This run uses the ASAP7 PDK with modified .lib files. The gates' delay, capacitance and power values were changed, so the results differ from those of the original ASAP7. The other PDK files (.lef, .gds, wire RC) are unchanged.

## config.mk

```make
export PLATFORM = asap7
export DESIGN_NAME = uart_tx_feeder_flat
export DESIGN_NICKNAME = d
export VERILOG_FILES = /design/src/rtl/uart_tx_feeder_if.sv /design/src/rtl/uart_tx_feeder.sv /design/src/flat_wrapper.sv
export SDC_FILE = /design/constraint.sdc
export NUM_CORES = 1
export LEC_CHECK = 0
export BUFFER_PORTS_ARGS = -buffer_cell BUFx4_ASAP7_75t_R
export CORE_MARGIN = 1.5
export CORE_UTILIZATION = 41
export CORNER = TC
export CTS_BUF_LIST = BUFx8_ASAP7_75t_R
export CTS_CLUSTER_DIAMETER = 8
export DETAILED_ROUTE_END_ITERATION = 10
export SLEW_MARGIN = 20
export SYNTH_ARGS = -nofsm -noshare
export SYNTH_HDL_FRONTEND = slang
export SYNTH_SLANG_ARGS = --single-unit
export TC_NLDM_LIB_FILES = /design/modified/asap7sc7p5t_AO_RVT_TT_nldm_211120.lib /design/modified/asap7sc7p5t_INVBUF_RVT_TT_nldm_220122.lib /design/modified/asap7sc7p5t_OA_RVT_TT_nldm_211120.lib /design/modified/asap7sc7p5t_SIMPLE_RVT_TT_nldm_211120.lib /design/modified/asap7sc7p5t_SEQ_RVT_TT_nldm_220123.lib
```

## constraint.sdc

```tcl
# times in ps, capacitances in fF
create_clock -name clk_i -period 350 [get_ports clk_i]
set_input_delay 52.5 -clock clk_i [delete_from_list [all_inputs] [get_ports clk_i]]
set_output_delay 52.5 -clock clk_i [all_outputs]
set_load 2 [all_outputs]
```

## src/rtl/uart_tx_feeder_if.sv

```systemverilog
// rtl/uart_tx_feeder_if.sv - byte stream in and Avalon-MM master bundle of uart_tx_feeder
interface uart_tx_feeder_if;
  logic [7:0] s_data_i;
  logic       s_valid_i;
  logic       s_ready_o;
  logic [3:0] avmm_address_o;
  logic       avmm_read_o;
  logic       avmm_write_o;
  logic [7:0] avmm_writedata_o;
  logic [7:0] avmm_readdata_i;

  modport master (
    input  s_data_i, s_valid_i, avmm_readdata_i,
    output s_ready_o, avmm_address_o, avmm_read_o, avmm_write_o, avmm_writedata_o
  );

  modport slave (
    output s_data_i, s_valid_i, avmm_readdata_i,
    input  s_ready_o, avmm_address_o, avmm_read_o, avmm_write_o, avmm_writedata_o
  );
endinterface

```

## src/rtl/uart_tx_feeder.sv

```systemverilog
// rtl/uart_tx_feeder.sv - byte FIFO drained into uart_core by status polling and data writes
// Macro UART_TX_FEEDER_TIMEOUT_EN adds poll timeout, head-byte drop and sticky err_o.
module uart_tx_feeder #(
  parameter int unsigned FIFO_DEPTH   = 16,
  parameter logic [3:0]  STATUS_ADDR  = 4'h1,
  parameter logic [3:0]  DATA_ADDR    = 4'h0,
  parameter int unsigned READ_LATENCY = 1,
  parameter int unsigned POLL_GAP     = 4,
  parameter int unsigned TIMEOUT      = 1024
) (
  input  logic                        clk_i,
  input  logic                        srst_i,
  uart_tx_feeder_if.master            bus,
  output logic [$clog2(FIFO_DEPTH):0] fifo_level_o,
  output logic                        idle_o
`ifdef UART_TX_FEEDER_TIMEOUT_EN
  ,
  output logic                        err_o
`endif
);
  localparam int unsigned AW = $clog2(FIFO_DEPTH);
  localparam int unsigned LW = AW + 1;
  localparam int unsigned CW = 16;
  localparam logic [CW-1:0] RL_LAST  = CW'(READ_LATENCY - 1);
  localparam logic [CW-1:0] GAP_LAST = CW'(POLL_GAP - 1);
  localparam logic [LW-1:0] DEPTH    = LW'(FIFO_DEPTH);

  typedef enum logic [2:0] {ST_IDLE, ST_POLL, ST_WAIT, ST_GAP, ST_WRITE, ST_SETTLE} state_t;

  state_t        state_q, state_d;
  logic [CW-1:0] cnt_q, cnt_d;
  logic [AW-1:0] wr_ptr_q, wr_ptr_d, rd_ptr_q, rd_ptr_d;
  logic [LW-1:0] level_q, level_d;
  logic          s_ready_q, s_ready_d, read_q, read_d, write_q, write_d, idle_q, idle_d;
  logic [3:0]    addr_q, addr_d;
  logic [7:0]    wdata_q, wdata_d;
  logic [7:0]    mem_q [FIFO_DEPTH];
  logic          push, pop;

`ifdef UART_TX_FEEDER_TIMEOUT_EN
  localparam int unsigned TW = ($clog2(TIMEOUT + 1) > 10) ? $clog2(TIMEOUT + 1) : 10;
  localparam logic [TW-1:0] POLL_LAST = TW'(TIMEOUT - 1);
  logic [TW-1:0] polls_q, polls_d;
  logic          err_q, err_d;
  logic          unused_bits;
  assign unused_bits = ^bus.avmm_readdata_i[7:1];
  assign err_o = err_q;
`else
  logic unused_bits;
  assign unused_bits = ^{bus.avmm_readdata_i[7:1], 32'(TIMEOUT)};
`endif

  always_comb begin
    state_d  = state_q;
    cnt_d    = cnt_q;
    pop      = 1'b0;
    push     = bus.s_valid_i & s_ready_q;
`ifdef UART_TX_FEEDER_TIMEOUT_EN
    polls_d  = polls_q;
    err_d    = err_q;
`endif
    case (state_q)
      ST_IDLE:   if (level_q != '0) state_d = ST_POLL;
      ST_POLL: begin
        state_d = ST_WAIT;
        cnt_d   = '0;
      end
      // readdata is valid READ_LATENCY cycles after the strobe, i.e. in the last WAIT cycle
      ST_WAIT: begin
        if (cnt_q == RL_LAST) begin
          cnt_d = '0;
          if (bus.avmm_readdata_i[0]) begin
            state_d = ST_WRITE;
          end else begin
`ifdef UART_TX_FEEDER_TIMEOUT_EN
            if (polls_q == POLL_LAST) begin
              state_d = ST_IDLE;
              pop     = 1'b1;
              err_d   = 1'b1;
              polls_d = '0;
            end else begin
              state_d = ST_GAP;
              polls_d = polls_q + 1'b1;
            end
`else
            state_d = ST_GAP;
`endif
          end
        end else begin
          cnt_d = cnt_q + 1'b1;
        end
      end
      ST_GAP: begin
        if (cnt_q == GAP_LAST) begin
          cnt_d   = '0;
          state_d = ST_POLL;
        end else begin
          cnt_d = cnt_q + 1'b1;
        end
      end
      ST_WRITE: begin
        pop     = 1'b1;
        state_d = ST_SETTLE;
`ifdef UART_TX_FEEDER_TIMEOUT_EN
        polls_d = '0;
`endif
      end
      ST_SETTLE: state_d = ST_IDLE;
      default:   state_d = ST_IDLE;
    endcase

    wr_ptr_d  = push ? wr_ptr_q + 1'b1 : wr_ptr_q;
    rd_ptr_d  = pop ? rd_ptr_q + 1'b1 : rd_ptr_q;
    level_d   = level_q + LW'(push) - LW'(pop);
    s_ready_d = level_d < DEPTH;
    idle_d    = (state_d == ST_IDLE) && (level_d == '0);
    // Strobes are registered from the next state so they line up with state_q
    read_d    = (state_d == ST_POLL);
    write_d   = (state_d == ST_WRITE);
    addr_d    = write_d ? DATA_ADDR : STATUS_ADDR;
    wdata_d   = write_d ? mem_q[rd_ptr_q] : wdata_q;
  end

  always_ff @(posedge clk_i) begin
    if (srst_i) begin
      state_q   <= ST_IDLE;
      cnt_q     <= '0;
      wr_ptr_q  <= '0;
      rd_ptr_q  <= '0;
      level_q   <= '0;
      s_ready_q <= 1'b0;
      idle_q    <= 1'b1;
      read_q    <= 1'b0;
      write_q   <= 1'b0;
      addr_q    <= STATUS_ADDR;
      wdata_q   <= '0;
`ifdef UART_TX_FEEDER_TIMEOUT_EN
      polls_q   <= '0;
      err_q     <= 1'b0;
`endif
    end else begin
      state_q   <= state_d;
      cnt_q     <= cnt_d;
      wr_ptr_q  <= wr_ptr_d;
      rd_ptr_q  <= rd_ptr_d;
      level_q   <= level_d;
      s_ready_q <= s_ready_d;
      idle_q    <= idle_d;
      read_q    <= read_d;
      write_q   <= write_d;
      addr_q    <= addr_d;
      wdata_q   <= wdata_d;
`ifdef UART_TX_FEEDER_TIMEOUT_EN
      polls_q   <= polls_d;
      err_q     <= err_d;
`endif
    end
  end

  always_ff @(posedge clk_i) begin
    if (push) mem_q[wr_ptr_q] <= bus.s_data_i;
  end

  assign bus.s_ready_o        = s_ready_q;
  assign bus.avmm_address_o   = addr_q;
  assign bus.avmm_read_o      = read_q;
  assign bus.avmm_write_o     = write_q;
  assign bus.avmm_writedata_o = wdata_q;
  assign fifo_level_o         = level_q;
  assign idle_o               = idle_q;
endmodule

```

## src/flat_wrapper.sv

```systemverilog
// flat-port wrapper written by rule: the top's interface ports become plain ports
module uart_tx_feeder_flat 
#(
  parameter int unsigned FIFO_DEPTH   = 16,
  parameter logic [3:0]  STATUS_ADDR  = 4'h1,
  parameter logic [3:0]  DATA_ADDR    = 4'h0,
  parameter int unsigned READ_LATENCY = 1,
  parameter int unsigned POLL_GAP     = 4,
  parameter int unsigned TIMEOUT      = 1024
)
  (clk_i, srst_i, fifo_level_o, idle_o, bus_s_data_i, bus_s_valid_i, bus_avmm_readdata_i, bus_s_ready_o, bus_avmm_address_o, bus_avmm_read_o, bus_avmm_write_o, bus_avmm_writedata_o);
  uart_tx_feeder_if bus_i ();
  input  logic clk_i;
  input  logic srst_i;
  output logic [$clog2(FIFO_DEPTH):0] fifo_level_o;
  output logic idle_o;
  input wire logic [$bits(bus_i.s_data_i)-1:0] bus_s_data_i;
  input wire logic [$bits(bus_i.s_valid_i)-1:0] bus_s_valid_i;
  input wire logic [$bits(bus_i.avmm_readdata_i)-1:0] bus_avmm_readdata_i;
  output wire logic [$bits(bus_i.s_ready_o)-1:0] bus_s_ready_o;
  output wire logic [$bits(bus_i.avmm_address_o)-1:0] bus_avmm_address_o;
  output wire logic [$bits(bus_i.avmm_read_o)-1:0] bus_avmm_read_o;
  output wire logic [$bits(bus_i.avmm_write_o)-1:0] bus_avmm_write_o;
  output wire logic [$bits(bus_i.avmm_writedata_o)-1:0] bus_avmm_writedata_o;
  assign bus_i.s_data_i = bus_s_data_i;
  assign bus_i.s_valid_i = bus_s_valid_i;
  assign bus_i.avmm_readdata_i = bus_avmm_readdata_i;
  assign bus_s_ready_o = bus_i.s_ready_o;
  assign bus_avmm_address_o = bus_i.avmm_address_o;
  assign bus_avmm_read_o = bus_i.avmm_read_o;
  assign bus_avmm_write_o = bus_i.avmm_write_o;
  assign bus_avmm_writedata_o = bus_i.avmm_writedata_o;
  uart_tx_feeder #(.FIFO_DEPTH(FIFO_DEPTH), .STATUS_ADDR(STATUS_ADDR), .DATA_ADDR(DATA_ADDR), .READ_LATENCY(READ_LATENCY), .POLL_GAP(POLL_GAP), .TIMEOUT(TIMEOUT)) u_core (.clk_i(clk_i), .srst_i(srst_i), .bus(bus_i), .fifo_level_o(fifo_level_o), .idle_o(idle_o));
endmodule
```

## asap7_excerpts/config.mk

```make
# Some lines of asap7/config.mk
# A value set with ?= is a default, which the design's own settings replace.
export DONT_USE_CELLS          = *x1p*_ASAP7* *xp*_ASAP7*
export DONT_USE_CELLS          += SDF* ICG*
export PLACE_DENSITY ?= 0.60
export MIN_ROUTING_LAYER       ?= M2
export MIN_CLK_ROUTING_LAYER   ?= M4
export MAX_ROUTING_LAYER       ?= M7
```

## asap7_excerpts/tech.lef

```lef
# Some lines of asap7/lef/asap7_tech_1x_201209.lef
LAYER M2
  TYPE ROUTING ;
  DIRECTION HORIZONTAL ;
  WIDTH 0.018 ;
  PITCH 0.045 0.036 ;
END M2
LAYER M3
  TYPE ROUTING ;
  DIRECTION VERTICAL ;
  PITCH 0.036 ;
  WIDTH 0.018 ;
END M3
LAYER M4
  TYPE ROUTING ;
  DIRECTION HORIZONTAL ;
  PITCH 0.048 ;
  WIDTH 0.024 ;
END M4
LAYER M5
  TYPE ROUTING ;
  DIRECTION VERTICAL ;
  PITCH 0.048 ;
  WIDTH 0.024 ;
END M5
LAYER M6
  TYPE ROUTING ;
  DIRECTION HORIZONTAL ;
  PITCH 0.064 ;
  WIDTH 0.032 ;
END M6
LAYER M7
  TYPE ROUTING ;
  DIRECTION VERTICAL ;
  PITCH 0.064 ;
  WIDTH 0.032 ;
  TYPE ROUTING ;
  DIRECTION VERTICAL ;
END M7
# Some lines of asap7/lef/asap7sc7p5t_28_R_1x_220121a.lef
SITE asap7sc7p5t
  CLASS CORE ;
  SIZE 0.054 BY 0.270 ;
END asap7sc7p5t
```

## asap7_excerpts/setRC.tcl

```tcl
# Some lines of asap7/setRC.tcl
# kohm/um and fF/um, for estimates until the routed wires are extracted.
set_layer_rc -layer M2 -resistance 4.62311E-02 -capacitance 1.84542E-01
set_layer_rc -layer M3 -resistance 3.63251E-02 -capacitance 1.53955E-01
set_layer_rc -layer M4 -resistance 2.03083E-02 -capacitance 1.89434E-01
set_layer_rc -layer M5 -resistance 1.93005E-02 -capacitance 1.71593E-01
set_layer_rc -layer M6 -resistance 1.18619E-02 -capacitance 1.76146E-01
set_layer_rc -layer M7 -resistance 1.25311E-02 -capacitance 1.47030E-01
set_wire_rc -signal -resistance 3.23151E-02 -capacitance 1.73323E-01
set_wire_rc -clock -resistance 5.13971E-02 -capacitance 1.44549E-01
```

## asap7_excerpts/modified/cells.lib

```liberty
/* modified .lib: these are not the original PDK's values */
/* Excerpt of the modified library that the flow read. Cells: for some kinds of gate, the type with
   the most instances after synthesis of run 1. It also covers part of the worst setup path after
   synthesis of run 1. Some of that path's arcs have their delay table, with only the index points
   near the path's slews and loads. Of an arc's conditions, only those that set its delay on the
   path are kept. The other tables are samples, cut to their first index points. Units and nominal
   conditions, the same in each file, are given once. Everything else is left out. */
/* /design/modified/asap7sc7p5t_AO_RVT_TT_nldm_211120.lib (modified) */
library (asap7sc7p5t_AO_RVT_TT_nldm_211120) {
  delay_model : table_lookup;
  capacitive_load_unit (1,ff);
  leakage_power_unit : "1pW";
  time_unit : "1ps";
  voltage_unit : "1V";
  nom_voltage : 0.7;
  lu_table_template (delay_template_7x7_x1) {
    variable_1 : input_net_transition;
    variable_2 : total_output_net_capacitance;
  }
  power_lut_template (power_template_7x7_x1) {
    variable_1 : input_transition_time;
    variable_2 : total_output_net_capacitance;
  }
  cell (AO21x1_ASAP7_75t_R) {
    area : 0.08748;
    leakage_power () {
      value : 87.3598;
    }
    pin (Y) {
      direction : output;
      function : "(A1 * A2) + (B)";
      max_capacitance : 46.08;
      timing () {
        related_pin : "A1";
        timing_sense : positive_unate;
        timing_type : combinational;
        cell_rise (delay_template_7x7_x1) {
          index_1 ("5, 10");
          index_2 ("0.72, 1.44, 2.88");
          values ( \
            "12.9579, 15.5013, 20.1227", \
            "13.819, 16.361, 20.9783" \
          );
        }
      }
      internal_power () {
        related_pin : "B";
        when : "(!A1 * !A2)";
        rise_power (power_template_7x7_x1) {
          index_1 ("5, 10");
          index_2 ("0.72, 1.44");
          values ( \
            "0.0960184, 0.0998697", \
            "0.0920664, 0.0957001" \
          );
        }
      }
    }
    pin (A1) {
      direction : input;
      capacitance : 0.511543;
      rise_capacitance : 0.511543;
      fall_capacitance : 0.503681;
    }
    pin (A2) {
      direction : input;
      capacitance : 0.524418;
      rise_capacitance : 0.524418;
      fall_capacitance : 0.524041;
    }
    pin (B) {
      direction : input;
      capacitance : 0.525078;
      rise_capacitance : 0.519349;
      fall_capacitance : 0.525078;
    }
  }
}
/* /design/modified/asap7sc7p5t_INVBUF_RVT_TT_nldm_220122.lib (modified) */
library (asap7sc7p5t_INVBUF_RVT_TT_nldm_211120) {
  lu_table_template (delay_template_7x7_x1) {
    variable_1 : input_net_transition;
    variable_2 : total_output_net_capacitance;
  }
  cell (BUFx2_ASAP7_75t_R) {
    area : 0.0729;
    leakage_power () {
      value : 117.326;
    }
    pin (Y) {
      direction : output;
      function : "A";
      max_capacitance : 92.16;
    }
    pin (A) {
      direction : input;
      capacitance : 0.582364;
      rise_capacitance : 0.582364;
      fall_capacitance : 0.582311;
    }
  }
  cell (BUFx3_ASAP7_75t_R) {
    area : 0.08748;
    pin (Y) {
      direction : output;
      function : "A";
      max_capacitance : 92.16;
      timing () {
        related_pin : "A";
        timing_sense : positive_unate;
        timing_type : combinational;
        cell_fall (delay_template_7x7_x1) {
          index_1 ("5, 10, 20");
          index_2 ("1.44, 2.88, 5.76");
          values ( \
            "13.8108, 15.6594, 18.7791", \
            "15.2163, 17.0701, 20.1886", \
            "18.2787, 20.1162, 23.2174" \
          );
        }
      }
    }
    pin (A) {
      direction : input;
      capacitance : 0.686253;
      rise_capacitance : 0.686253;
      fall_capacitance : 0.686227;
    }
  }
  cell (INVx1_ASAP7_75t_R) {
    area : 0.04374;
    leakage_power () {
      value : 31.7185;
    }
    pin (Y) {
      direction : output;
      function : "!A";
      max_capacitance : 46.08;
      timing () {
        related_pin : "A";
        timing_sense : negative_unate;
        timing_type : combinational;
        cell_rise (delay_template_7x7_x1) {
          index_1 ("5, 10, 20");
          index_2 ("0.72, 1.44, 2.88");
          values ( \
            "5.52572, 7.873, 12.4604", \
            "6.95949, 9.29272, 13.8503", \
            "9.27456, 12.2149, 16.9317" \
          );
        }
      }
    }
    pin (A) {
      direction : input;
      capacitance : 0.613729;
      rise_capacitance : 0.613729;
      fall_capacitance : 0.613451;
    }
  }
}
/* /design/modified/asap7sc7p5t_OA_RVT_TT_nldm_211120.lib (modified) */
library (asap7sc7p5t_OA_RVT_TT_nldm_211120) {
  lu_table_template (delay_template_7x7_x1) {
    variable_1 : input_net_transition;
    variable_2 : total_output_net_capacitance;
  }
  cell (OA21x2_ASAP7_75t_R) {
    area : 0.10206;
    leakage_power () {
      value : 117.363;
    }
    pin (Y) {
      direction : output;
      function : "(A1 * B) + (A2 * B)";
      max_capacitance : 92.16;
      timing () {
        related_pin : "A1";
        timing_sense : positive_unate;
        timing_type : combinational;
        cell_rise (delay_template_7x7_x1) {
          index_1 ("5, 10");
          index_2 ("1.44, 2.88, 5.76");
          values ( \
            "15.1451, 17.7931, 22.3892", \
            "16.2372, 18.8834, 23.4737" \
          );
        }
      }
    }
    pin (A1) {
      direction : input;
      capacitance : 0.582418;
      rise_capacitance : 0.574502;
      fall_capacitance : 0.582418;
    }
    pin (A2) {
      direction : input;
      capacitance : 0.614136;
      rise_capacitance : 0.61312;
      fall_capacitance : 0.614136;
    }
    pin (B) {
      direction : input;
      capacitance : 0.601287;
      rise_capacitance : 0.601287;
      fall_capacitance : 0.593367;
    }
  }
}
/* /design/modified/asap7sc7p5t_SIMPLE_RVT_TT_nldm_211120.lib (modified) */
library (asap7sc7p5t_SIMPLE_RVT_TT_nldm_211120) {
  lu_table_template (delay_template_7x7_x1) {
    variable_1 : input_net_transition;
    variable_2 : total_output_net_capacitance;
  }
  power_lut_template (power_template_7x7_x1) {
    variable_1 : input_transition_time;
    variable_2 : total_output_net_capacitance;
  }
  cell (AND2x2_ASAP7_75t_R) {
    area : 0.08748;
    leakage_power () {
      value : 116.833;
    }
    pin (Y) {
      direction : output;
      function : "(A * B)";
      max_capacitance : 92.16;
      timing () {
        related_pin : "B";
        timing_sense : positive_unate;
        timing_type : combinational;
        cell_rise (delay_template_7x7_x1) {
          index_1 ("5, 10");
          index_2 ("1.44, 2.88, 5.76");
          values ( \
            "12.0202, 14.2598, 18.1614", \
            "13.046, 15.2814, 19.1691" \
          );
        }
      }
    }
    pin (A) {
      direction : input;
      capacitance : 0.396327;
      rise_capacitance : 0.396327;
      fall_capacitance : 0.385484;
    }
    pin (B) {
      direction : input;
      capacitance : 0.431584;
      rise_capacitance : 0.43134;
      fall_capacitance : 0.431584;
    }
  }
  cell (FAx1_ASAP7_75t_R) {
    area : 0.20412;
    leakage_power () {
      value : 99.7288;
    }
    pin (CON) {
      direction : output;
      function : "(!A * !B) + (!A * !CI) + (!B * !CI)";
      max_capacitance : 46.08;
      timing () {
        related_pin : "A";
        timing_sense : negative_unate;
        timing_type : combinational;
        cell_rise (delay_template_7x7_x1) {
          index_1 ("5, 10");
          index_2 ("0.72, 1.44, 2.88");
          values ( \
            "16.1263, 20.8569, 30.2664", \
            "17.4696, 22.2453, 31.6433" \
          );
        }
      }
    }
    pin (SN) {
      direction : output;
      function : "(A * B * !CI) + (A * !B * CI) + (!A * B * CI) + (!A * !B * !CI)";
      max_capacitance : 46.08;
    }
    pin (A) {
      direction : input;
      capacitance : 1.60772;
      rise_capacitance : 1.6045;
      fall_capacitance : 1.60772;
    }
    pin (B) {
      direction : input;
      capacitance : 1.7571;
      rise_capacitance : 1.75636;
      fall_capacitance : 1.7571;
    }
    pin (CI) {
      direction : input;
      capacitance : 1.31512;
      rise_capacitance : 1.31322;
      fall_capacitance : 1.31512;
    }
  }
  cell (NAND2x1_ASAP7_75t_R) {
    area : 0.08748;
    leakage_power () {
      value : 53.8289;
    }
    pin (Y) {
      direction : output;
      function : "(!A) + (!B)";
      max_capacitance : 46.08;
      timing () {
        related_pin : "A";
        timing_sense : negative_unate;
        timing_type : combinational;
        cell_rise (delay_template_7x7_x1) {
          index_1 ("5, 10");
          index_2 ("0.72, 1.44, 2.88");
          values ( \
            "7.67905, 9.87256, 14.1509", \
            "8.94845, 11.214, 15.478" \
          );
        }
      }
      internal_power () {
        related_pin : "B";
        rise_power (power_template_7x7_x1) {
          index_1 ("5, 10, 20");
          index_2 ("0.72, 1.44, 2.88");
          values ( \
            "0.145421, 0.151206, 0.155891", \
            "0.1397, 0.144233, 0.149475", \
            "0.134041, 0.137489, 0.142713" \
          );
        }
      }
    }
    pin (A) {
      direction : input;
      capacitance : 0.940674;
      rise_capacitance : 0.940674;
      fall_capacitance : 0.906272;
    }
    pin (B) {
      direction : input;
      capacitance : 0.940814;
      rise_capacitance : 0.939401;
      fall_capacitance : 0.940814;
    }
  }
  cell (NOR2x1_ASAP7_75t_R) {
    area : 0.08748;
    leakage_power () {
      value : 61.5471;
    }
    pin (Y) {
      direction : output;
      function : "(!A * !B)";
      max_capacitance : 46.08;
      timing () {
        related_pin : "A";
        timing_sense : negative_unate;
        timing_type : combinational;
        cell_rise (delay_template_7x7_x1) {
          index_1 ("5, 10");
          index_2 ("0.72, 1.44");
          values ( \
            "6.55228, 8.53302", \
            "7.6138, 9.61018" \
          );
        }
      }
    }
    pin (A) {
      direction : input;
      capacitance : 0.86117;
      rise_capacitance : 0.828819;
      fall_capacitance : 0.86117;
    }
    pin (B) {
      direction : input;
      capacitance : 0.874775;
      rise_capacitance : 0.874775;
      fall_capacitance : 0.872651;
    }
  }
  cell (OR3x1_ASAP7_75t_R) {
    area : 0.08748;
    leakage_power () {
      value : 72.1141;
    }
    pin (Y) {
      direction : output;
      function : "(A) + (B) + (C)";
      max_capacitance : 46.08;
      timing () {
        related_pin : "C";
        timing_sense : positive_unate;
        timing_type : combinational;
        cell_fall (delay_template_7x7_x1) {
          index_1 ("20, 40, 80");
          index_2 ("0.72, 1.44, 2.88");
          values ( \
            "33.3439, 37.1871, 43.5275", \
            "37.2899, 41.171, 47.5553", \
            "42.9402, 46.9862, 53.5921" \
          );
        }
      }
    }
    pin (A) {
      direction : input;
      capacitance : 0.520528;
      rise_capacitance : 0.520528;
      fall_capacitance : 0.518683;
    }
    pin (B) {
      direction : input;
      capacitance : 0.486695;
      rise_capacitance : 0.476734;
      fall_capacitance : 0.486695;
    }
    pin (C) {
      direction : input;
      capacitance : 0.486946;
      rise_capacitance : 0.476056;
      fall_capacitance : 0.486946;
    }
  }
  cell (OR5x1_ASAP7_75t_R) {
    area : 0.11664;
    pin (Y) {
      direction : output;
      function : "(A) + (B) + (C) + (D) + (E)";
      max_capacitance : 46.08;
      timing () {
        related_pin : "E";
        timing_sense : positive_unate;
        timing_type : combinational;
        cell_fall (delay_template_7x7_x1) {
          index_1 ("5, 10, 20, 40");
          index_2 ("1.44, 2.88");
          values ( \
            "53.4848, 61.2359", \
            "54.6246, 62.4205", \
            "56.6468, 64.4363", \
            "60.1182, 67.8966" \
          );
        }
      }
    }
    pin (A) {
      direction : input;
      capacitance : 0.454662;
      rise_capacitance : 0.454662;
      fall_capacitance : 0.453461;
    }
    pin (B) {
      direction : input;
      capacitance : 0.413307;
      rise_capacitance : 0.403177;
      fall_capacitance : 0.413307;
    }
    pin (C) {
      direction : input;
      capacitance : 0.411845;
      rise_capacitance : 0.401425;
      fall_capacitance : 0.411845;
    }
    pin (D) {
      direction : input;
      capacitance : 0.4124;
      rise_capacitance : 0.402196;
      fall_capacitance : 0.4124;
    }
    pin (E) {
      direction : input;
      capacitance : 0.445231;
      rise_capacitance : 0.434288;
      fall_capacitance : 0.445231;
    }
  }
  cell (TIELOx1_ASAP7_75t_R) {
    area : 0.04374;
    leakage_power () {
      value : 1.17547;
    }
    pin (L) {
      direction : output;
      function : "0";
    }
  }
  cell (XNOR2x2_ASAP7_75t_R) {
    area : 0.16038;
    leakage_power () {
      value : 208.153;
    }
    pin (Y) {
      direction : output;
      function : "(A * B) + (!A * !B)";
      max_capacitance : 92.16;
    }
    pin (A) {
      direction : input;
      capacitance : 1.05047;
      rise_capacitance : 1.04586;
      fall_capacitance : 1.05047;
    }
    pin (B) {
      direction : input;
      capacitance : 1.01558;
      rise_capacitance : 1.01558;
      fall_capacitance : 0.902632;
    }
  }
  cell (XOR2x2_ASAP7_75t_R) {
    area : 0.16038;
    pin (Y) {
      direction : output;
      function : "(A * !B) + (!A * B)";
      max_capacitance : 92.16;
      timing () {
        related_pin : "B";
        timing_sense : negative_unate;
        timing_type : combinational;
        when : "A";
        cell_rise (delay_template_7x7_x1) {
          index_1 ("10, 20");
          index_2 ("1.44, 2.88");
          values ( \
            "25.0207, 27.7878", \
            "27.5498, 30.3165" \
          );
        }
      }
    }
    pin (A) {
      direction : input;
      capacitance : 0.994504;
      rise_capacitance : 0.906279;
      fall_capacitance : 0.994504;
    }
    pin (B) {
      direction : input;
      capacitance : 1.04979;
      rise_capacitance : 1.04979;
      fall_capacitance : 1.04148;
    }
  }
}
/* /design/modified/asap7sc7p5t_SEQ_RVT_TT_nldm_220123.lib (modified) */
library (asap7sc7p5t_SEQ_RVT_TT_nldm_220123) {
  lu_table_template (delay_template_7x7) {
    variable_1 : input_net_transition;
    variable_2 : total_output_net_capacitance;
  }
  power_lut_template (passive_power_template_7x1) {
    variable_1 : input_transition_time;
  }
  cell (DFFHQNx1_ASAP7_75t_R) {
    area : 0.2916;
    leakage_power () {
      value : 160.816;
    }
    pin (QN) {
      direction : output;
      function : "IQN";
      max_capacitance : 46.08;
      timing () {
        related_pin : "CLK";
        timing_sense : non_unate;
        timing_type : rising_edge;
        cell_fall (delay_template_7x7) {
          index_1 ("5, 10, 20");
          index_2 ("1.44, 2.88, 5.76");
          values ( \
            "35.4404, 41.2614, 49.9598", \
            "36.6565, 42.4782, 51.1769", \
            "38.9476, 44.768, 53.4689" \
          );
        }
      }
    }
    pin (CLK) {
      direction : input;
      capacitance : 0.484231;
      rise_capacitance : 0.483956;
      fall_capacitance : 0.484231;
      internal_power () {
        when : "(!D * !QN)";
        fall_power (passive_power_template_7x1) {
          index_1 ("5, 10");
          values ( \
            "0.757465, 0.752935" \
          );
        }
      }
    }
    pin (D) {
      direction : input;
      capacitance : 0.569998;
      rise_capacitance : 0.569998;
      fall_capacitance : 0.56682;
    }
    ff (IQN,IQNN) {
      clocked_on : "CLK";
      next_state : "!D";
    }
  }
}
```

(results with the modified .lib)
# Use of the excerpt's cells after synthesis of run 1
synth_cells_by_type:
  columns: ["cell_type", "count", "total_area_um2"]
  rows:
  - ["DFFHQNx1", 173, 50.447]
  - ["NAND2x1", 113, 9.885]
  - ["AO21x1", 109, 9.535]
  - ["INVx1", 97, 4.243]
  - ["NOR2x1", 77, 6.736]
  - ["BUFx2", 69, 5.030]
  - ["OA21x2", 66, 6.736]
  - ["AND2x2", 51, 4.461]
  - ["OR3x1", 24, 2.100]
  - ["XNOR2x2", 10, 1.604]
  - ["XOR2x2", 3, 0.481]
  - ["OR5x1", 3, 0.350]
  - ["FAx1", 1, 0.204]
  - ["BUFx3", 1, 0.087]
  - ["TIELOx1", 1, 0.044]
  - ["types not in the excerpt (15)", 148, 16.884]
  - ["all cells", 946, 118.827]

# Cell delays on the worst setup path before layout of run 1
# No wires, ideal clock.
synth_path_start:
  kind: "register -> register"
  launch_clock_arrival_ps: 0.0
synth_arcs:
  columns: ["cell_type", "arc", "edge_in_out", "input_transition_ps", "output_load_fF", "arc_delay_ps"]
  rows:
  - ["DFFHQNx1", "CLK->QN", "rise->fall", 0.0, 4.76, 45.7]
  - ["OR4x1", "A->Y", "fall->fall", 32.8, 3.22, 54.0]
  - ["OR5x1", "D->Y", "fall->fall", 33.2, 0.69, 53.5]
  - ["BUFx3", "A->Y", "fall->fall", 17.1, 3.97, 20.4]
  - ["OR5x1", "E->Y", "fall->fall", 11.4, 2.79, 62.2]
  - ["OR3x1", "C->Y", "fall->fall", 33.1, 1.04, 37.7]
  - ["XOR2x2", "B->Y", "fall->rise", 15.4, 0.43, 24.5]
  - ["AND2x2", "B->Y", "rise->rise", 6.2, 0.57, 10.9]
synth_path_end:
  arrival_ps: 308.9
  required_time_ps: 342.1
  setup_slack_ps: 33.2

(results with the modified .lib)
==> results of run 1 <==
worst max-delay path, delay by kind of cell (launching register included):
family | cells | cell delay, ps
and+or+nand+nor | 5 | 221
xor gates and xnor gates | 1 | 25
DFF | 1 | 52
state kept, by name, indices dropped and copies added (netlist names):
register / count
u_core.rd_ptr_q: 4
u_core.cnt_q: 16
u_core.bus.avmm_read_o: 1
u_core.bus.s_ready_o: 1
u_core.bus.avmm_address_o: 1
u_core.mem_q: 128
u_core.bus.avmm_writedata_o: 8
u_core.fifo_level_o: 5
u_core.wr_ptr_q: 4
u_core.bus.avmm_write_o: 1
u_core.state_q: 3
u_core.idle_o: 1
kinds of logic (layout without fill, tap and decap cells):
logic type / count (synthesis) / in the layout / share of synthesized area
compound gates: 271 / 271 / 0.237
xor+xnor: 13 / 13 / 0.0175
fa+ha+maj: 1 / 1 / 0.00172
buf+inv: 167 / 169 / 0.0788
flops: 173 / 173 / 0.425
other cells: 1 / 3 / 0.000368
simple gates: 320 / 320 / 0.240
cells in the mapped netlist:
cell type	instances
XNOR2x2	10
NAND3x1	1
BUFx2	69
XOR2x2	3
OAI22x1	7
AND2x2	51
DFFHQNx1	173
BUFx3	1
INVx1	97
NOR2x1	77
AO32x1	1
OA222x2	1
TIELOx1	1
AO221x1	1
AND3x1	13
AO21x1	109
OAI21x1	5
OR5x1	3
NAND2x1	113
OR4x1	9
AOI21x1	10
AOI211x1	3
OR2x2	18
OR3x1	24
OA211x2	60
OA33x2	8
OA21x2	66
FAx1	1
AND4x1	6
AND5x1	5
cells in the final DEF, fill, tap and decap left out:
master          n
BUFx4          29
DFFHQNx2        1
AO32x1          1
AND3x1         13
AND2x2         51
INVx2           1
OAI22x1         7
OR4x1           9
OR3x1          24
XOR2x2          3
OA21x2         66
AND4x1          6
INVx5           2
AO221x1         1
TIELOx1         3
INVx3           1
FAx1            1
NAND2x1       113
INVx1          98
BUFx3          10
OA222x2         1
BUFx8          18
NOR2x1         77
OAI21x1         5
CKINVDCx5p33    2
AO21x1        109
AOI21x1        10
AND5x1          5
AOI211x1        3
INVx4           3
OR2x2          18
OR5x1           3
BUFx6f          1
INVx6           3
DFFHQNx1      172
NAND3x1         1
OA33x2          8
XNOR2x2        10
OA211x2        60
CKINVDCx6p67    1
worst min-delay path by stage:
stage                                              start                              to  slack, ps  cells past startpoint
after floorplan           u_core.bus.avmm_writedata_o[0]  u_core.bus.avmm_writedata_o[0]         35                      1
after global placement    u_core.bus.avmm_writedata_o[3]  u_core.bus.avmm_writedata_o[3]         36                      1
after detailed placement  u_core.bus.avmm_writedata_o[5]  u_core.bus.avmm_writedata_o[5]         36                      1
after CTS                                  bus_s_valid_i              u_core.wr_ptr_q[0]         24                      3
after global routing                       bus_s_valid_i              u_core.wr_ptr_q[0]         23                      3
final                                      bus_s_valid_i              u_core.wr_ptr_q[0]         27                      3
final cells by class:
type                    instances  area, sq um  area share
repair buffers                 40         3.98      0.0315
flip-flops and latches        173         50.5       0.399
inverters                      97         4.24      0.0335
multi-input cells             605         59.0       0.466
clock inverters                14         1.98      0.0157
clock buffers                  18         3.15      0.0249
tie cells                       3        0.131     0.00104
well taps                     124         3.62      0.0286
power by group through the flow:
| stage | registers [mW] | clock network [mW] | logic, mW |
|---|---|---|---|
| floorplan | 1.01 | 0 | 0.405 |
| global placement | 1.01 | 0 | 0.461 |
| detailed placement | 1.01 | 0 | 0.460 |
| CTS | 0.989 | 0.408 | 0.463 |
| global route | 0.991 | 0.423 | 0.485 |
| finish | 0.988 | 0.399 | 0.461 |
per-stage QoR:
stage,hold slack [ps],utilization
floorplan,34.6,-
global placement,35.7,0.426
detailed placement,35.7,0.426
CTS,24.4,0.444
global route,23.3,0.444
finish,26.9,0.444
routing by layer:
layer | part of all wire | vias up
M1 | - | 3122
M2 | 0.46 | 4281
M3 | 0.45 | 301
M4 | 0.067 | 27
M5 | 0.015 | 0
M6 | 0 | 0
M7 | 0 | -
==> impl_metrics.py, run 1 <==
metrics = {
    "detailed_routing": {
        "postRouteAntennaNets": 0,
        "drt_wl_total_mm": 2.28,
        "m2_length_mm": 1.06,
        "drt-initial-drc-count": 178,
        "wl_per_cell_um": 2.13,
        "first_pass_iters": 3,
        "drcViolationCount": 0,
        "viasPerCell": 7.20,
        "m3_length_mm": 1.04,
        "wl_m4_um": 153,
        "via_count": 7731,
    },
    "critical_path": {
        "critPathCaptureType": "register",
        "r2r-end": "u_core.cnt_q[14]",
        "cp.arrival_ps": 355,
        "reg2regPathDepth": 6,
        "crit_path_top_delay_cell": "OR5x1",
        "reg2reg_from": "u_core.cnt_q[0]",
        "worst_path_most_repeated_cell": "OR5x1",
        "critPathLaunchType": "register",
        "cp_max_fo": 7,
        "max_stage_delay_ps": 67,
        "startpoint": "u_core.cnt_q[0]",
        "crit_required_ps": 395,
        "ff2ff_setup_slack_ps": 40,
        "path_cells": "OR4x1 -> OR5x1 -> OR5x1 -> OR3x1 -> XOR2x2 -> AND2x2",
        "worst-setup-path-type": "register to register",
        "cp-endpoint": "u_core.cnt_q[14]",
    },
    "placement": {
        "place_hpwl_mm": 1.49,
        "globalplace.congestion": 0.534,
        "dp_slack_ps": 45.2,
        "place_area_sq_um": 121,
        "placement.io_buffers": 29,
        "dpl.cell_count": 1042,
    },
    "grt": {
        "grt_max_degree": 58,
        "grt_pass1_wl_mm": 3.60,
        "grt_pass1_vias": 7002,
        "m4_usage": 0.0199,
        "grt_overflow": 0,
        "grt_use_m2": 0.173,
        "grt_use_total": 0.0693,
        "grt-busiest-layer": "M2",
        "m3_usage": 0.131,
    },
    "floorplan": {
        "start_util": 0.417,
        "chipWidth_um": 20.0,
        "core_sq_um": 285,
        "row_count": 62,
        "die_h_um": 20.0,
        "ios": 40,
        "die-area_sq_um": 401,
    },
    "power": {
        "leakage_nw": 85.4,
        "combinationalPowerShare": 0.249,
        "pwr_density_cell_nw_per_um2": 14600,
        "power_mw": 1.85,
        "intPower_mw": 1.36,
        "swShare": 0.265,
        "peakVddDrop_uv": 3650,
        "power_switching_mw": 0.489,
        "p_clk_frac": 0.216,
        "seqPwrFrac": 0.534,
    },
    "finish": {
        "nNetsFinal": 957,
        "drive_gt1_frac": 0.304,
        "nFillCells": 1466,
        "layout.cells.non_filler": 1074,
        "stdcell_area_sq_um": 127,
        "areaGrowthSynthToFinish_pct": 6.49,
        "n_antenna_cell": 0,
    },
    "clock_network": {
        "cts_root_buf": "BUFx8",
        "path_clk_slew_ps": 18,
        "cts_made_buffers": 17,
        "ctsHoldBuffers": 0,
        "cts_resized": 0,
        "cts_tree": "done",
        "clockBufferDepth": 2,
        "htreeDepth": 4,
        "clkSinkCount": 173,
        "clk_latency_ps": 55,
        "cts_setup_buffers": 0,
    },
    "logic_synthesis": {
        "yosys-top-cells-area": "DFFHQNx1, NAND2x1, AO21x1",
        "synth.cell_area_sq_um": 119,
        "avgSynthCellArea_sq_um": 0.126,
        "synth_top_cell_by_area": "DFFHQNx1",
        "synth_top_area_share": 0.425,
        "syn_inst": 946,
        "synth.distinct_cells": 30,
        "yosysSeqAreaShare": 0.425,
        "synth_warnings": 1,
        "ys_ff_latch": 173,
    },
    "sta": {
        "maxSlewViolCount": 0,
        "period_needed_ps": 310,
        "fin_setup_tns_ps": 0,
        "tightest_slew_ps": 160,
        "setup_slack_ps": 40.2,
        "min_period_over_period": 0.885,
        "rsz0062_at_grt": "no",
        "skew_ps": 5.49,
        "fmax_mhz": 3230,
        "max_slew_margin": 0.499,
        "final_hold_viol_count": 0,
        "setup_viol": 0,
    },
    "outcome": {
        "status": "completed",
    },
    "run": {
        "drv_cap": 0,
    },
    "min_path": {
        "hold_class": "input port to register",
    },
}
No activity file was read; power rests on OpenSTA's default activity.
==> run 2, diff against run 1 <==
--- a/config.mk
+++ b/config.mk
@@ -12,6 +12,7 @@
 export CTS_BUF_LIST = BUFx8_ASAP7_75t_R
 export CTS_CLUSTER_DIAMETER = 8
 export DETAILED_ROUTE_END_ITERATION = 10
+export SKIP_LAST_GASP = 1
 export SLEW_MARGIN = 20
 export SYNTH_ARGS = -nofsm -noshare
 export SYNTH_HDL_FRONTEND = slang
==> constraint.sdc (replaced) <==
# times in ps, capacitances in fF
create_clock -name clk_i -period 325 [get_ports clk_i]
set_input_delay 48.75 -clock clk_i [delete_from_list [all_inputs] [get_ports clk_i]]
set_output_delay 48.75 -clock clk_i [all_outputs]
set_load 2 [all_outputs]
(results with the modified .lib)
==> run 2 against run 1 <==
Compared with the run above:
- final area about the same
- non-clock buffer count grew 5
- power increased by 6.6%
- routed wire length fell by 3.2%
- clock power grew 1%
- via count decreased by 1.8%
- sequential cell count did not move
- register-to-register slack got worse by 18 ps
- critical path depth unchanged
- largest cell class unchanged
- largest power group unchanged
- highest routed layer unchanged
==> impl_metrics.py, run 2 (synthesis results as in run 1) <==
metrics = {
    "finish": {
        "nNetsFinal": 962,
        "drive_gt1_frac": 0.307,
        "seqCellArea_sq_um": 50.5,
        "multi_input_area_sq_um": 59.0,
        "n_antenna_cell": 0,
        "largest_reg_flops": 128,
        "areaGrowthSynthToFinish_pct": 6.54,
        "fin_util": 0.445,
        "nFillCells": 1420,
        "largest-register": "u_core.mem_q",
        "layout.cells.most_common": "DFFHQNx1",
        "final_cell_mix": "DFFHQNx1, NAND2x1, AO21x1, INVx1, NOR2x1",
        "stdcell_area_sq_um": 127,
    },
    "critical_path": {
        "cp.arrival_ps": 347,
        "critPathLaunchType": "register",
        "worst-setup-path-type": "register to register",
        "startpoint": "u_core.cnt_q[2]",
        "cp_max_fo": 5,
        "critPathCaptureType": "register",
        "reg2reg_from": "u_core.cnt_q[2]",
        "crit_required_ps": 369,
    },
    "outcome": {
        "status": "completed",
    },
    "clock_network": {
        "cts_made_buffers": 17,
        "cts_resized": 0,
        "ctsHoldBuffers": 0,
        "cts_root_buf": "BUFx8",
        "htreeDepth": 4,
        "clkSinkCount": 173,
        "cts_tree": "done",
        "clockBufferDepth": 2,
        "cts_setup_buffers": 0,
        "path_clk_slew_ps": 17,
        "clk_latency_ps": 54,
    },
    "detailed_routing": {
        "m2_length_mm": 1.04,
        "drt_wl_total_mm": 2.21,
        "top_layer": "M5",
        "wl_per_cell_um": 2.05,
        "m3_length_um": 997,
        "drt-initial-drc-count": 230,
        "viasPerCell": 7.03,
        "postRouteAntennaNets": 0,
        "via_count": 7589,
        "drcViolationCount": 0,
        "wl_m4_um": 139,
        "first_pass_iters": 4,
    },
    "min_path": {
        "hold_class": "input port to register",
        "hold_start": "bus_s_valid_i",
    },
    "placement": {
        "place_area_sq_um": 122,
        "place_hpwl_mm": 1.46,
        "globalplace.congestion": 0.535,
        "dp_slack_ps": 28.5,
        "placement.io_buffers": 29,
    },
    "grt": {
        "grt_use_total": 0.0672,
        "grt_max_degree": 58,
        "grt_pass1_wl_mm": 3.51,
        "grt_overflow": 0,
        "grt_pass1_vias": 6836,
    },
    "power": {
        "swShare": 0.261,
        "seqPwrFrac": 0.539,
        "leakage_nw": 86.3,
        "peakVddDrop_uv": 3950,
        "power_mw": 1.97,
        "pwr_density_cell_nw_per_um2": 15600,
        "combinationalPowerShare": 0.256,
        "p_clk_frac": 0.205,
        "power_switching_mw": 0.514,
        "intPower_mw": 1.46,
    },
    "floorplan": {
        "start_util": 0.417,
        "row_count": 62,
        "ios": 40,
        "core_sq_um": 285,
        "die_h_um": 20.0,
        "die-area_sq_um": 401,
        "chipWidth_um": 20.0,
    },
    "sta": {
        "skew_ps": 4.57,
        "min_period_over_period": 0.932,
        "rsz0062_at_grt": "no",
        "setup_viol": 0,
        "setup_slack_ps": 22.1,
        "final_hold_viol_count": 0,
        "fmax_mhz": 3300,
        "maxSlewViolCount": 0,
        "max_slew_margin": 0.587,
        "tightest_slew_ps": 132,
        "period_needed_ps": 303,
        "fin_setup_tns_ps": 0,
    },
    "run": {
        "drv_cap": 0,
    },
}
run 2: cell count changes in the layout (fill, tap and decap cells not counted):
cell	change
INVx3	+3
INVx6	-3
INVx2	+1
BUFx8	-1
CKINVDCx6p67	-1
BUFx3	+2
BUFx6f	+3
INVx1	+1
run 2: power by group through the flow:
stage	clock, mW	sequential, mW	combinational (mW)
final	0.404	1.06	0.504
after global placement	0	1.09	0.505
after global routing	0.431	1.06	0.533
after CTS	0.413	1.06	0.507
after detailed placement	0	1.09	0.505
after floorplan	0	1.08	0.436
run 2: per-stage QoR:
step                      hold WS (ps)  cells
after global placement            35.6   1047
after global routing              22.5   1079
after CTS                         22.2   1079
final                             24.6   1079
after detailed placement          35.9   1047
after floorplan                   34.6    948
run 2: final timing paths:
check,endpoint,slack [ps],cells after the start
setup / recovery,u_core.cnt_q[14],22,6
hold / removal,u_core.wr_ptr_q[0],25,3
hold reg to reg,u_core.bus.avmm_writedata_o[0],36,1
setup reg to reg,u_core.cnt_q[14],22,6
run 2: critical path, cell delays in order (launching register included):
cell and delay (ps):
DFFHQNx1 46, OR4x1 49, OR5x1 57, OR5x1 66
OR3x1 39, XOR2x2 25, AND2x2 11
run 2: routing by layer:
metal,track usage,vias to the layer above
M1,-,3132
M2,0.174,4171
M3,0.123,259
M4,0.0182,27
M5,0.0138,0
M6,0,0
M7,0,-
run 2: cell type report:
cell class / count / share of cell area
multi-input combinational: 605 / 0.466
sequential: 173 / 0.399
timing repair buffer: 45 / 0.0363
inverter: 97 / 0.0335
tap: 124 / 0.0286
clock buffer: 17 / 0.0235
clock inverter: 15 / 0.0127
tie: 3 / 0.00104
==> run 3, diff against run 2 <==
--- a/config.mk
+++ b/config.mk
@@ -6,12 +6,15 @@
 export NUM_CORES = 1
 export LEC_CHECK = 0
 export BUFFER_PORTS_ARGS = -buffer_cell BUFx4_ASAP7_75t_R
+export CELL_PAD_IN_SITES_DETAIL_PLACEMENT = 1
+export CELL_PAD_IN_SITES_GLOBAL_PLACEMENT = 1
 export CORE_MARGIN = 1.5
 export CORE_UTILIZATION = 41
 export CORNER = TC
 export CTS_BUF_LIST = BUFx8_ASAP7_75t_R
 export CTS_CLUSTER_DIAMETER = 8
 export DETAILED_ROUTE_END_ITERATION = 10
+export PLACE_DENSITY_LB_ADDON = 0.1
 export SKIP_LAST_GASP = 1
 export SLEW_MARGIN = 20
 export SYNTH_ARGS = -nofsm -noshare
(results with the modified .lib)
==> run 3 against run 2 <==
Compared with the run above:
- sequential share of layout area fell by 0.10 points
- utilization rose by 0.11 points
- clock power rose by 5.0%
- sequential power barely moved
- critical path depth did not move
- final area rose by 0.25%
- register-to-register slack improved by 8 ps
- count of clock-buffer cells in the layout did not move
- power rose by 1.4%
- hold slack got worse by 1.3 ps
==> impl_metrics.py, run 3 (synthesis results as in run 1) <==
metrics = {
    "grt": {
        "grt_pass1_vias": 7621,
        "grt_overflow": 0,
        "grt_use_total": 0.0763,
        "grt_pass1_wl_mm": 3.96,
        "grt_max_degree": 45,
    },
    "sta": {
        "fmax_mhz": 3390,
        "fin_setup_tns_ps": 0,
        "max_slew_margin": 0.547,
        "min_period_over_period": 0.907,
        "period_needed_ps": 295,
        "rsz0062_at_grt": "no",
        "tightest_slew_ps": 145,
        "holdWs_ps": 23.3,
        "setup_viol": 0,
        "skew_ps": 5.81,
        "maxSlewViolCount": 0,
        "final_hold_viol_count": 0,
    },
    "clock_network": {
        "path_clk_slew_ps": 19,
        "cts_setup_buffers": 0,
        "clkSinkCount": 173,
        "clk_latency_ps": 56,
        "cts_resized": 0,
        "clockBufferDepth": 2,
        "htreeDepth": 4,
        "cts_tree": "done",
        "ctsHoldBuffers": 0,
        "cts_root_buf": "BUFx8",
        "cts_made_buffers": 17,
    },
    "critical_path": {
        "crit_required_ps": 373,
        "max_stage_delay_ps": 61,
        "cp.arrival_ps": 343,
        "worst_path_most_repeated_cell": "OR5x1",
        "path_cells": "OR4x1 -> OR5x1 -> OR5x1 -> OR3x1 -> XOR2x2 -> AND2x2",
        "worst-setup-path-type": "register to register",
        "crit_path_top_delay_cell": "OR5x1",
        "cp_max_fo": 6,
        "critPathCaptureType": "register",
        "critPathLaunchType": "register",
    },
    "finish": {
        "final_cell_mix": "DFFHQNx1, NAND2x1, AO21x1, INVx1, NOR2x1",
        "areaGrowthSynthToFinish_pct": 6.81,
        "n_antenna_cell": 0,
        "nNetsFinal": 963,
        "largest_reg_flops": 128,
        "largest-register": "u_core.mem_q",
        "drive_gt1_frac": 0.308,
        "layout.cells.most_common": "DFFHQNx1",
        "layout.cells.non_filler": 1080,
        "nFillCells": 1771,
    },
    "detailed_routing": {
        "wl_per_cell_um": 2.33,
        "viasPerCell": 7.25,
        "drt-initial-drc-count": 184,
        "postRouteAntennaNets": 0,
        "drt_wl_total_mm": 2.51,
        "first_pass_iters": 5,
        "drcViolationCount": 0,
        "via_count": 7825,
    },
    "min_path": {
        "hold_class": "input port to register",
    },
    "floorplan": {
        "core_sq_um": 285,
        "row_count": 62,
        "ios": 40,
        "die_h_um": 20.0,
        "start_util": 0.417,
        "die-area_sq_um": 401,
        "chipWidth_um": 20.0,
    },
    "run": {
        "drv_cap": 0,
    },
    "power": {
        "peakVddDrop_uv": 3740,
        "pwr_density_cell_nw_per_um2": 15700,
        "leakage_nw": 86.7,
    },
    "placement": {
        "globalplace.congestion": 0.537,
        "dpl.cell_count": 1048,
        "placement.io_buffers": 29,
        "place_hpwl_mm": 1.71,
    },
    "outcome": {
        "status": "completed",
    },
}
## run 3: cell count changes in the layout (fill, tap and decap cells not counted), moves of 2 or more
cell,change
INVx2,-2
BUFx6f,-2
BUFx3,+2
INVx5,+2
INVx3,-4
INVx6,+3
## run 3: final cells by class
type	instances	area, sq um	share of cell area
Clock inverter	15	1.84	0.0145
Timing Repair Buffer	46	4.68	0.0369
Clock buffer	17	2.97	0.0234
Multi-Input combinational cell	605	59.0	0.465
Sequential cell	173	50.5	0.398
Tap cell	124	3.62	0.0285
Tie cell	3	0.131	0.00103
Inverter	97	4.24	0.0334
## run 3: final timing paths
check	startpoint	end	slack (ps)	depth (start not counted)
worst max-delay path	u_core.cnt_q[1]	u_core.cnt_q[14]	30	6
worst min-delay path	bus_s_valid_i	u_core.wr_ptr_q[0]	23	3
worst max register to register	u_core.cnt_q[1]	u_core.cnt_q[14]	30	6
worst min register to register	u_core.bus.avmm_writedata_o[4]	u_core.bus.avmm_writedata_o[4]	36	1
## run 3: per-layer routing
metal  vias to the layer above  track usage  wire [um]
M1                        3134            -          -
M2                        4400        0.183       1110
M3                         256        0.155       1240
M4                          35       0.0166        120
M5                           0       0.0154         36
M6                           0            0          0
M7                           -            0          0
## run 3: through the flow
step / instance area (sq um) / power [mW] / util / worst slack [ps]
2_1_floorplan: 119 / 1.52 / - / 8.21
3_3_place_gp: 122 / 1.59 / 0.429 / 35.9
3_5_place_dp: 122 / 1.60 / 0.429 / 30.9
4_1_cts: 127 / 2.01 / 0.446 / 30.8
5_1_grt: 127 / 2.05 / 0.446 / 22.8
6_report: 127 / 2.00 / 0.446 / 30.3
## run 3: power breakdown
part           switching [mW]  internal (mW)  leakage (nW)
clock network           0.259          0.165          4.55
logic                   0.227          0.284          55.7
registers              0.0502           1.01          26.5
## run 3: worst max-delay path, delay by kind of cell, from the launching register on
kind | cells | cell delay [ps]
xor gates and xnor gates | 1 | 25
DFF | 1 | 47
and+or+nand+nor | 5 | 214
